**src/rtl/pyramid_pkg.sv**
```systemverilog
// Shared types and constants for the Gaussian pyramid front end: image geometry,
// feeder FSM states and the pixel/address beat carried through the feeder FIFO.
package pyramid_pkg;

  localparam int unsigned IMG_WIDTH  = 128;
  localparam int unsigned IMG_HEIGHT = 128;
  localparam int unsigned PIX_DEPTH  = 8;

  function automatic int unsigned addr_w(input int unsigned w, input int unsigned h);
    return $clog2(w * h);
  endfunction

  localparam int unsigned ADDR_W = addr_w(IMG_WIDTH, IMG_HEIGHT);

  typedef enum logic [1:0] {
    StIdle,
    StStream,
    StDrain,
    StDone
  } feeder_state_t;

  typedef struct packed {
    logic [ADDR_W-1:0]    addr;
    logic [PIX_DEPTH-1:0] data;
  } pix_beat_t;

endpackage

```
**src/rtl/feeder_fifo.sv**
```systemverilog
// Small synchronous FIFO for the pyramid feeder; by default one entry holds a pix_beat_t.
// Read data is the head entry, presented directly from storage.
module feeder_fifo
  import pyramid_pkg::*;
#(
  parameter int unsigned DEPTH = 4,
  parameter int unsigned WIDTH = $bits(pix_beat_t)
) (
  input  logic             clk,
  input  logic             rst,
  input  logic             push,
  input  logic [WIDTH-1:0] wr_data,
  input  logic             pop,
  output logic [WIDTH-1:0] rd_data,
  output logic             full,
  output logic             empty
);

  localparam int unsigned PtrW = (DEPTH > 1) ? $clog2(DEPTH) : 1;
  localparam int unsigned CntW = $clog2(DEPTH + 1);

  logic [WIDTH-1:0] mem [DEPTH];
  logic [PtrW-1:0]  wr_ptr;
  logic [PtrW-1:0]  rd_ptr;
  logic [CntW-1:0]  count;
  logic             do_push;
  logic             do_pop;

  assign full    = (count == CntW'(DEPTH));
  assign empty   = (count == '0);
  assign do_push = push && !full;
  assign do_pop  = pop && !empty;
  assign rd_data = mem[rd_ptr];

  always_ff @(posedge clk or posedge rst) begin
    if (rst) begin
      wr_ptr <= '0;
      rd_ptr <= '0;
      count  <= '0;
      for (int i = 0; i < DEPTH; i++) mem[i] <= '0;
    end else begin
      if (do_push) begin
        mem[wr_ptr] <= wr_data;
        wr_ptr      <= (wr_ptr == PtrW'(DEPTH - 1)) ? '0 : wr_ptr + PtrW'(1);
      end
      if (do_pop) rd_ptr <= (rd_ptr == PtrW'(DEPTH - 1)) ? '0 : rd_ptr + PtrW'(1);
      if (do_push && !do_pop)      count <= count + CntW'(1);
      else if (do_pop && !do_push) count <= count - CntW'(1);
    end
  end

endmodule

```
**src/rtl/pyramid_feeder.sv**
```systemverilog
// Streams a stored frame in raster order from a fixed-latency BRAM port onto a valid/ready stream.
// Define PYRAMID_FEEDER_TESTPATTERN_EN to replace BRAM data with an internal (x+y) pattern.
module pyramid_feeder #(
  parameter int unsigned WIDTH        = pyramid_pkg::IMG_WIDTH,
  parameter int unsigned HEIGHT       = pyramid_pkg::IMG_HEIGHT,
  parameter int unsigned BIT_DEPTH    = pyramid_pkg::PIX_DEPTH,
  parameter int unsigned READ_LATENCY = 2,
  parameter int unsigned FIFO_DEPTH   = 4,
  localparam int unsigned ADDR_W      = pyramid_pkg::addr_w(WIDTH, HEIGHT)
) (
  input  logic                 clk_in,
  input  logic                 rst_in,
  input  logic                 start_in,
  output logic                 bram_en_out,
  output logic [ADDR_W-1:0]    bram_addr_out,
  input  logic [BIT_DEPTH-1:0] bram_data_in,
  output logic [BIT_DEPTH-1:0] data_out,
  output logic [ADDR_W-1:0]    data_addr_out,
  output logic                 data_valid_out,
  input  logic                 data_ready_in,
  output logic                 data_done_out,
  output logic                 busy_out,
  output logic                 error_out
);
  import pyramid_pkg::*;

  localparam int unsigned NPix = WIDTH * HEIGHT;
  localparam logic [ADDR_W-1:0] LastAddr = ADDR_W'(NPix - 1);
  localparam int unsigned BeatW = ADDR_W + BIT_DEPTH;
  localparam int unsigned CntW = $clog2(FIFO_DEPTH + 1);

  feeder_state_t            state;
  logic [ADDR_W-1:0]        rd_addr;
  logic                     en_q;
  logic [ADDR_W-1:0]        addr_q;
  logic [READ_LATENCY-1:0]  tag_vld;
  logic [ADDR_W-1:0]        tag_addr [READ_LATENCY];
  logic [CntW-1:0]          credit;
  logic                     done_q;
  logic                     err_q;
  logic                     busy;
  logic                     issue;
  logic [ADDR_W-1:0]        issue_addr;
  logic                     push;
  logic                     pop;
  logic [BIT_DEPTH-1:0]     push_data;
  logic [ADDR_W-1:0]        push_addr;
  logic [BeatW-1:0]         wr_beat;
  logic [BeatW-1:0]         rd_beat;
  logic                     fifo_empty;
  logic                     unused_full;

  assign busy      = (state != StIdle) || !fifo_empty;
  assign pop       = !fifo_empty && data_ready_in;
  assign push      = tag_vld[READ_LATENCY-1];
  assign push_addr = tag_addr[READ_LATENCY-1];
  assign wr_beat   = {push_addr, push_data};

`ifdef PYRAMID_FEEDER_TESTPATTERN_EN
  logic unused_bram;
  assign unused_bram = ^bram_data_in;
  assign push_data   = BIT_DEPTH'((32'(push_addr) % WIDTH) + (32'(push_addr) / WIDTH));
  assign bram_en_out = 1'b0;
`else
  assign push_data   = bram_data_in;
  assign bram_en_out = en_q;
`endif

  assign bram_addr_out  = addr_q;
  assign data_out       = rd_beat[BIT_DEPTH-1:0];
  assign data_addr_out  = rd_beat[BeatW-1:BIT_DEPTH];
  assign data_valid_out = !fifo_empty;
  assign data_done_out  = done_q;
  assign busy_out       = busy;
  assign error_out      = err_q;

  // Credit counts reads from issue until their pixel is accepted; a pop this cycle frees one.
  always_comb begin
    issue      = 1'b0;
    issue_addr = rd_addr;
    case (state)
      StIdle: begin
        issue      = start_in && !busy;
        issue_addr = '0;
      end
      StStream: issue = 32'(credit) < FIFO_DEPTH + 32'(pop);
      default:  issue = 1'b0;
    endcase
  end

  always_ff @(posedge clk_in or posedge rst_in) begin
    if (rst_in) begin
      state   <= StIdle;
      rd_addr <= '0;
      en_q    <= 1'b0;
      addr_q  <= '0;
      credit  <= '0;
      done_q  <= 1'b0;
      err_q   <= 1'b0;
      tag_vld <= '0;
      for (int i = 0; i < READ_LATENCY; i++) tag_addr[i] <= '0;
    end else begin
      en_q        <= issue;
      err_q       <= start_in && busy;
      credit      <= credit + CntW'(issue) - CntW'(pop);
      tag_vld[0]  <= en_q;
      tag_addr[0] <= addr_q;
      for (int i = 1; i < READ_LATENCY; i++) begin
        tag_vld[i]  <= tag_vld[i-1];
        tag_addr[i] <= tag_addr[i-1];
      end
      if (issue) begin
        addr_q <= issue_addr;
        if (issue_addr != LastAddr) rd_addr <= issue_addr + ADDR_W'(1);
      end
      case (state)
        StIdle: begin
          if (issue) begin
            done_q <= 1'b0;
            credit <= CntW'(1);
            state  <= (issue_addr == LastAddr) ? StDrain : StStream;
          end
        end
        StStream: if (issue && issue_addr == LastAddr) state <= StDrain;
        StDrain: begin
          if (pop && data_addr_out == LastAddr) begin
            state  <= StDone;
            done_q <= 1'b1;
          end
        end
        StDone:  state <= StIdle;
        default: state <= StIdle;
      endcase
    end
  end

  feeder_fifo #(
    .DEPTH (FIFO_DEPTH),
    .WIDTH (BeatW)
  ) u_fifo (
    .clk     (clk_in),
    .rst     (rst_in),
    .push    (push),
    .wr_data (wr_beat),
    .pop     (pop),
    .rd_data (rd_beat),
    .full    (unused_full),
    .empty   (fifo_empty)
  );

endmodule

```
**config.mk**
```make
export PLATFORM = ihp-sg13g2
export DESIGN_NAME = pyramid_feeder
export DESIGN_NICKNAME = d
export VERILOG_FILES = /design/src/rtl/pyramid_pkg.sv /design/src/rtl/feeder_fifo.sv /design/src/rtl/pyramid_feeder.sv
export SDC_FILE = /design/constraint.sdc
export NUM_CORES = 1
export LEC_CHECK = 0
export BUFFER_PORTS_ARGS = -buffer_cell sg13g2_buf_2
export CAP_MARGIN = 20
export CORE_MARGIN = 20
export CORE_UTILIZATION = 59
export DETAILED_ROUTE_END_ITERATION = 10
export PLACE_DENSITY = 0.83
export RECOVER_POWER = 100
export SYNTH_ARGS = -nofsm -noshare
export SYNTH_HDL_FRONTEND = slang
export SYNTH_SLANG_ARGS = --single-unit
export TNS_END_PERCENT = 10
```
**constraint.sdc**
```tcl
create_clock -name clk_in -period 4.5 [get_ports clk_in]
set_input_delay 0.225 -clock clk_in [delete_from_list [all_inputs] [get_ports clk_in]]
set_output_delay 0.225 -clock clk_in [all_outputs]
set_load 0.01 [all_outputs]
```
# Word-level counts from Yosys, hierarchy flattened
# Cells that the tools add are included.
# totals
latch_bits,0
out_inout_bits,41
wordCells,89
inputBits,12
mem_bits_rw,0
mem_count,0
rom_bits,0
regBits,161
# op_classes
multipliers,0
bitwise_logic,2
n_addsub,8
n_reduce_logical,24
order_cmp,4
shifts,0
n_div,0
n_mux,22
n_eq_ne,12
# ops
cell,count
88-bit bitwise mux,1
22-bit 2-to-1 mux,3
22-bit binary-select mux with 2-bit select,1
22-bit demux with 2-bit select,1
14-bit equality test (second input constant),2
14-bit by 1-bit adder with 14-bit output (second input constant),1
14-bit 2-to-1 mux,1
14-bit != test (second input constant),1
2-bit 2-to-1 mux,6
3-bit 2-to-1 mux,4
1-bit logical AND,10
2-bit equality test (second input constant),4
2-bit case mux with 4 select lines,1
3-bit greater-or-equal comparator (second input constant),2
2-bit != test (second input constant),3
2-bit NOT with 3-bit output,2
3-bit AND reduction,2
2-bit nonzero test,3
1-bit logical NOT,5
2-bit by 1-bit adder with 2-bit output (second input constant),2
3-bit by 1-bit adder with 4-bit output (first input constant),1
3-bit by 4-bit less-than comparator with 1-bit output,1
1-bit case mux with 2 select lines,2
3-bit by 1-bit adder with 3-bit output,1
11 further kinds,12

# Logic depth before layout (Yosys ltp)
# Gate-level depths: netlist (run 1).
# logic_depth
word_depth,10
ltp_mapped,10
mapped_depth_nobuf,6

# By module
# A second synthesis (run 1) with hierarchy kept.
# hier_totals
hier_cells,496
hier_area_um2,12718.9
# by_module_without_submodules
mod,seq_area_each_um2,area_each_um2,cells_each,instances
feeder_fifo,4653.9,7894.5,264,1
pyramid_feeder,3233.3,4824.5,232,1

# Worst setup path before layout (run 1)
# Ideal clock, no wire load.
# synth_path
kind,reg-to-reg
from,reg u_fifo.count[0]
to,reg rd_addr[8]
path_stages_with_launch,10
arrival_ps,1055
required_time_ps,4362
setup_time_ps,138
synth_period_minus_slack_ps,1193
path_buffers,3
slack_ps,3307
cell_sequence,dfrbpq_1 buf_8 nor3_2 and3_1 buf_8 nor3_2 buf_16 inv_16 nand4_1 a221oi_1
# synth_via
elab_chain_cells,7
# synth_rtl
element,line_no,rtl
from (decl),feeder_fifo.sv:25,logic [CntW-1:0] count;
from (signal assigned),feeder_fifo.sv:47,if (do_push && !do_pop) count <= count + CntW'(1);
from (signal assigned),feeder_fifo.sv:48,else if (do_pop && !do_push) count <= count - CntW'(1);
3-bit logical NOT (*),feeder_fifo.sv:30,assign empty = (count == '0);
1-bit logical NOT (*),"pyramid_feeder.sv:53, pyramid_feeder.sv:54",
1-bit logical AND or 1-bit logical OR (tied branches),"pyramid_feeder.sv:54, pyramid_feeder.sv:53",
3-bit by 1-bit adder with 4-bit output or 1-bit logical NOT (tied branches),"pyramid_feeder.sv:86, pyramid_feeder.sv:83",
3-bit by 4-bit less-than comparator with 1-bit output or 1-bit logical AND (tied branches),"pyramid_feeder.sv:86, pyramid_feeder.sv:83",
1-bit case mux with 2 select lines (*),pyramid_feeder.sv:81,case (state)
2-bit AND reduction (no source line) (*),n/a,
to (signal assigned),pyramid_feeder.sv:114,if (issue_addr != LastAddr) rd_addr <= issue_addr + ADDR_W'(1);
to (decl),pyramid_feeder.sv:33,logic [ADDR_W-1:0] rd_addr;
# Every way passes the cells marked *; elsewhere a longest branch is shown, timed or not.
# A chain may end at the register's enable or synchronous reset.

# Worst setup path after layout (run 1)
# layout_path
from,reg u_fifo.rd_ptr[0]
to,out data_addr_out[3]
# layout_via
elab_chain_cells,4
# layout_rtl
element,line_no,rtl
from (decl),feeder_fifo.sv:24,logic [PtrW-1:0] rd_ptr;
from (signal assigned),feeder_fifo.sv:46,if (do_pop) rd_ptr <= (rd_ptr == PtrW'(DEPTH - 1)) ? '0 : rd_ptr + PtrW'(1);
2-bit NOT with 3-bit output (implied by the code),feeder_fifo.sv:33,assign rd_data = mem[rd_ptr];
22-bit binary-select mux with 2-bit select,feeder_fifo.sv:33,
22-bit 2-to-1 mux (implied by the code) (2 in series),feeder_fifo.sv:33,
to (decl),pyramid_feeder.sv:18,"output logic [ADDR_W-1:0] data_addr_out,"
# Every way passes these cells. The select of a mux whose other input is x is not followed.

==> out/results.ini, run 1 <==
[finish]
layout-drive-gt1-share = 0.106
antennaDiodeCount = 0
final-seq-area_sq_um = 7890
areaGrowthSynthToFinish_pct = 14.0
final_cells = 620
multi_input_area_sq_um = 4090
finalNetCount = 633
n_fill_cell = 826

[die]
nWellTaps = 0
rows = 38
initial_core_util = 0.604
pin_count = 53
die_area_sq_um = 34800
fp.coreArea_sq_um = 21000
die_h_um = 187
die_width_um = 187

[synth]
syn_nets = 513
synth-seq-cells = 161
avgSynthCellArea_sq_um = 25.3
yosysWarnings = 1
syn-cell-area_sq_um = 12700
synth.distinct_cells = 35
ys_seq_area_frac = 0.623
syn_inst = 501

[worst_setup_path]
worstPathMaxFanout = 8
worst_ep_required_time_ps = 4280
path_class = flop to primary output
crit_path_end_kind = primary output
cp.arrival_ps = 2190
startpoint_type = flop
ff2ff_path_depth = 7

[sta]
fmax_ghz = 0.413
fin_crit_ps = 2420
worstMarginPinSlew_ps = 811
rsz0062_at_grt = no
setup_violations = 0
min_period_over_period = 0.537
slew_headroom = 0.677
final.setup.tns_ps = 0
drv_fanout = 1
fin_hold_ws_ps = 26.3
drv_slew = 0
final.setup_skew_ps = 10.2
hold_viol_final = 0

[power_and_ir_drop]
power_leakage_nw = 536
p_comb_frac = 0.109
power.switching_w = 0.000696
p_sw_frac = 0.174
powerDensity_nw_per_um2 = 277
internal_power_w = 0.00331
clkPwrFrac = 0.381
seqPwrFrac = 0.510
ir_drop_uv = 1780

[cts]
cts_tree = built
clkTransAtPathRegs_ps = 30
cts_buffers = 49
hold_buffers = 0
post_cts_resized = 0
clockRootBuffer = buf_8
cts.sinks = 161
htree_levels = 5
cts_buffer_depth = 3
postCtsSetupBuffers = 0
clk-insertion-delay-late_ps = 370

[placed_design]
dp.final_hpwl_um = 14800
dp.cells = 570
port_buffers = 52
gp_congestion = 0.497

[detailed_routing]
vias_per_cell = 7.07
wl_per_cell_um = 34.9
via_count = 4386
drt_iter0_drc = 202
ant_nets = 0
wl_um = 21600
firstDrtPassIters = 4
drc = 0

[global_route]
gr-total-overflow = 0
antenna_found_initial = 0
grt_max_degree = 17
grt_pass1_wl_um = 33700
grt_pass1_vias = 4662
track_usage = 0.0866

[min_path]
hold_path.class = input port to flop
hold_depth = 2

[status]
status = finished, violations left
violations = fanout limit

[job]
max_cap_violations = 0

[flip-flops by register name (all words and copies together) (netlist names)]
register	cells
u_fifo.wr_ptr	2
tag_addr	14
bram_en_out	1
tag_vld	2
credit	3
state	2
push_addr	14
data_done_out	1
error_out	1
u_fifo.mem	88
u_fifo.rd_ptr	2
bram_addr_out	14
rd_addr	14
u_fifo.count	3
[cell families after synthesis]
group,after synthesis,synth area share
AOI/OAI and AO/OA,56,0.0418
xor gates and xnor gates,9,0.0103
buffers and inverters,63,0.0521
DFF,161,0.623
muxes,113,0.197
and+or+nand+nor,99,0.0766
[placed cells by master (no fill, tap or decap), drive strengths merged, types with 3 or more instances in the layout]
cell,instances
nor2b,3
or2,5
mux4,22
nand4,9
a21oi,11
o21ai,43
nor3,9
and3,3
nand2,11
mux2,91
buf,153
xor2,3
nor2,11
nand2b,11
xnor2,6
nand3,26
or4,3
inv,29
dfrbpq,161
[power by group through the flow]
stage	registers [W]	logic (W)	clock network [W]
4_1_cts	0.00204	0.000460	0.00153
3_5_place_dp	0.00205	0.000452	0
3_3_place_gp	0.00205	0.000444	0
6_report	0.00204	0.000438	0.00153
5_1_grt	0.00205	0.000464	0.00159
2_1_floorplan	0.00204	0.000374	0
[cells in the mapped netlist]
library cell  number  area (sq um)
mux4_1            22           838
nand3b_1           1          12.7
dfrbpq_1         161          7890
o21ai_1           43           390
nand2_2            2          21.8
nand4_1            9          98.0
nor3_2             3          49.0
inv_1             27           147
buf_8              8           189
or4_1              3          43.5
nor2_2             2          21.8
buf_2             11          99.8
or3_1              1          12.7
nor3_1             6          54.4
nand2b_1          11          99.8
nor2_1             9          65.3
nor4_1             1          10.9
or2_1              5          45.4
and2_1             2          18.1
nor2b_1            3          27.2
nand2_1            9          65.3
buf_4              5          72.6
a221oi_1           2          29.0
and4_1             2          29.0
and3_1             3          38.1
nor4_2             1          21.8
buf_16             1          45.4
inv_16             1          34.5
a21oi_1            9          81.6
mux2_1            91          1650
nand3_1           26           236
xnor2_1            6          87.1
buf_1             10          72.6
a21oi_2            2          29.0
xor2_1             3          43.5
[per-stage QoR]
stage	instance area, sq um	worst slack, ps	utilization	total power (W)
floorplan	12700	1330	-	0.00242
global placement	13000	2340	0.622	0.00249
detailed placement	13000	2240	0.622	0.00251
CTS	14500	2080	0.694	0.00403
global route	14400	1990	0.689	0.00411
finish	14400	2080	0.689	0.00401
[worst max-delay path: stages (launching register included)]
cell      delay (ps)
dfrbpq_1         320
buf_1            270
buf_1            390
buf_1            410
mux4_1           330
buf_1            110
[cell type report]
cell class	instances	area share
timing repair buffer	104	0.0536
sequential	161	0.546
inverter	28	0.0126
clock buffer	49	0.104
multi-input combinational	277	0.283
clock inverter	1	0.000377
[path summary, 6_finish.rpt]
kind,from,endpoint,slack [ps]
worst max-delay path,u_fifo.rd_ptr[0],data_addr_out[3],2080
worst min-delay path,start_in,error_out,30
worst max register to register,u_fifo.rd_ptr[0],state[0],2200
worst min register to register,tag_addr[15],push_addr[1],190
max in group asynchronous,rst_in,tag_addr[14],3020
min in group asynchronous,rst_in,bram_addr_out[11],230
[routing by layer]
metal | track usage | wire (um)
Metal5 | 0 | 0
Metal4 | 0.00105 | 504
Metal3 | 0.122 | 8560
Metal2 | 0.237 | 12600
(Power assumes the default switching activity.)
==> run 2: changes to the inputs <==
Clock period 4.5 ns to 2.49 ns, I/O delays scaled along.
==> run 2 against run 1 <==
The run still ends with fanout limit unresolved. Combinational power rose by 84%. Cell count grew 1.6%. Worst hold slack got worse by 14 ps. Count of clock-buffer cells in the layout unchanged. Clock power is 78% higher. Non-clock buffer count rose by 10. Register-to-register slack worse by 1700 ps. Utilization rose by 0.77 points. Design area up 1.1%. Routed wire length shrank 8.1%. Critical endpoint is now u_fifo.mem[87]. Largest power group unchanged.
==> out/results.ini, run 2 (synthesized netlist as in run 1, its figures left out) <==
[global_route]
gr-total-overflow = 0
track_usage = 0.0802
grt_pass1_vias = 4743
grt_pass1_wl_um = 32100
grt_max_degree = 17
antenna_found_initial = 0

[finish]
final_cell_mix = dfrbpq_1, buf_1, mux2_1
finalNetCount = 643
design_area_sq_um = 14600
areaGrowthSynthToFinish_pct = 15.3
final_cells = 630
antennaDiodeCount = 0
layout-drive-gt1-share = 0.106
largest_reg_flops = 88
final_common_cell = dfrbpq_1
largest-register = u_fifo.mem

[detailed_routing]
wl_um = 19900
wl_metal3_um = 8610
via_count = 4324
wl_metal2_um = 10900
wl_per_cell_um = 31.5
wl_metal4_um = 336
firstDrtPassIters = 5
drc = 0
drt_iter0_drc = 246
ant_nets = 0
vias_per_cell = 6.86

[sta]
min_period_over_period = 0.783
fmax_ghz = 0.513
worstMarginPinSlew_ps = 500
final.setup_skew_ps = 6.70
final.setup.tns_ps = 0
fin_hold_ws_ps = 12.0
hold_viol_final = 0
slew_headroom = 0.801
drv_fanout = 1
drv_slew = 0
rsz0062_at_grt = no
fin_crit_ps = 1950
setup_violations = 0

[status]
violations = fanout limit
status = finished, violations left

[worst_setup_path]
path_delay_family = simple AND/OR/NAND/NOR gates
cp_slowest_cell = nor2_1
startpoint_type = flop
crit_path_end_kind = flop
critPathMaxStageDelay_ps = 390
worst_ep_required_time_ps = 2740
reg2reg_to = u_fifo.mem[87]
path_buf_inv = 2
path_cells = nor2_1, a21oi_1, nand2b_1, nor2_1, buf_1, buf_1, mux2_1
regToRegSetupSlack_ps = 540
worstPathMaxFanout = 8
path_class = flop to flop
r2r-start = u_fifo.count[0]
ff2ff_path_depth = 7
cp.arrival_ps = 2200

[die]
fp.coreArea_sq_um = 21000
pin_count = 53
initial_core_util = 0.604
rows = 38
die_area_sq_um = 34800
nWellTaps = 0
die_width_um = 187
die_h_um = 187

[cts]
cts.sinks = 161
post_cts_resized = 0
clk-insertion-delay-late_ps = 360
htree_levels = 5
cts_buffers = 49
clkTransAtPathRegs_ps = 30
hold_buffers = 9
postCtsSetupBuffers = 0
cts_tree = built
cts_buffer_depth = 3
clockRootBuffer = buf_8

[min_path]
hold_depth = 3
min_from = data_ready_in
hold_end = u_fifo.rd_ptr[1]
hold_path.class = input port to flop

[placed_design]
dp.final_hpwl_um = 13900
dp.cells = 571
placed_cell_area_sq_um = 13000
port_buffers = 52
gp_congestion = 0.497

[power_and_ir_drop]
ir_drop_uv = 3470
powerDensity_nw_per_um2 = 495
power.total_w = 0.00723
power_leakage_nw = 521

[job]
max_cap_violations = 0

[run 2: changes by cell type in the layout (fill, tap and decap cells not counted)]
cell,previous run,this run
buf_1,93,94
nor3_2,1,2
nor3_1,8,7
dlygate4sd3_1,0,9
[run 2: final cells by class]
cell class,instances,area (sq um)
inverter,28,181
clock inverter,1,5.44
clock buffer,49,1500
fill,850,6350
multi-input combinational,277,4100
timing repair buffer,114,929
sequential,161,7890
[run 2: worst max-delay path by stage]
| stage | depth (start not counted) | start | end |
|---|---|---|---|
| 6_report | 7 | u_fifo.count[0] | u_fifo.mem[87] |
| 5_1_grt | 7 | u_fifo.count[0] | u_fifo.mem[87] |
| 4_1_cts | 4 | u_fifo.rd_ptr[0] | data_out[5] |
| 3_5_place_dp | 7 | u_fifo.count[0] | rd_addr[8] |
| 3_3_place_gp | 7 | u_fifo.count[0] | rd_addr[8] |
| 2_1_floorplan | 1 | rst_in | bram_addr_out[0] |
[run 2: metal layers]
metal | up-vias | share of wire | global-route usage
Metal1 | 2195 | - | -
Metal2 | 2059 | 0.55 | 0.204
Metal3 | 70 | 0.43 | 0.125
Metal4 | 0 | 0.017 | 0.000392
Metal5 | - | 0 | 0
[run 2: per-stage QoR]
| stage | worst slack (ps) | util |
|---|---|---|
| after floorplan | 762 | - |
| after global placement | 903 | 0.623 |
| after detailed placement | 846 | 0.623 |
| after CTS | 577 | 0.702 |
| after global routing | 422 | 0.697 |
| final | 540 | 0.697 |
[run 2: power breakdown]
group	switching, W	total (W)	internal, W
clock network	0.000830	0.00273	0.00190
registers	0.0000908	0.00369	0.00360
logic	0.000319	0.000805	0.000486
[run 2: worst reg2reg max path, stage by stage, from the launching register on]
cell and delay (ps):
dfrbpq_1 250, nor2_1 70, a21oi_1 280, nand2b_1 120
nor2_1 390, buf_1 270, buf_1 240, mux2_1 210
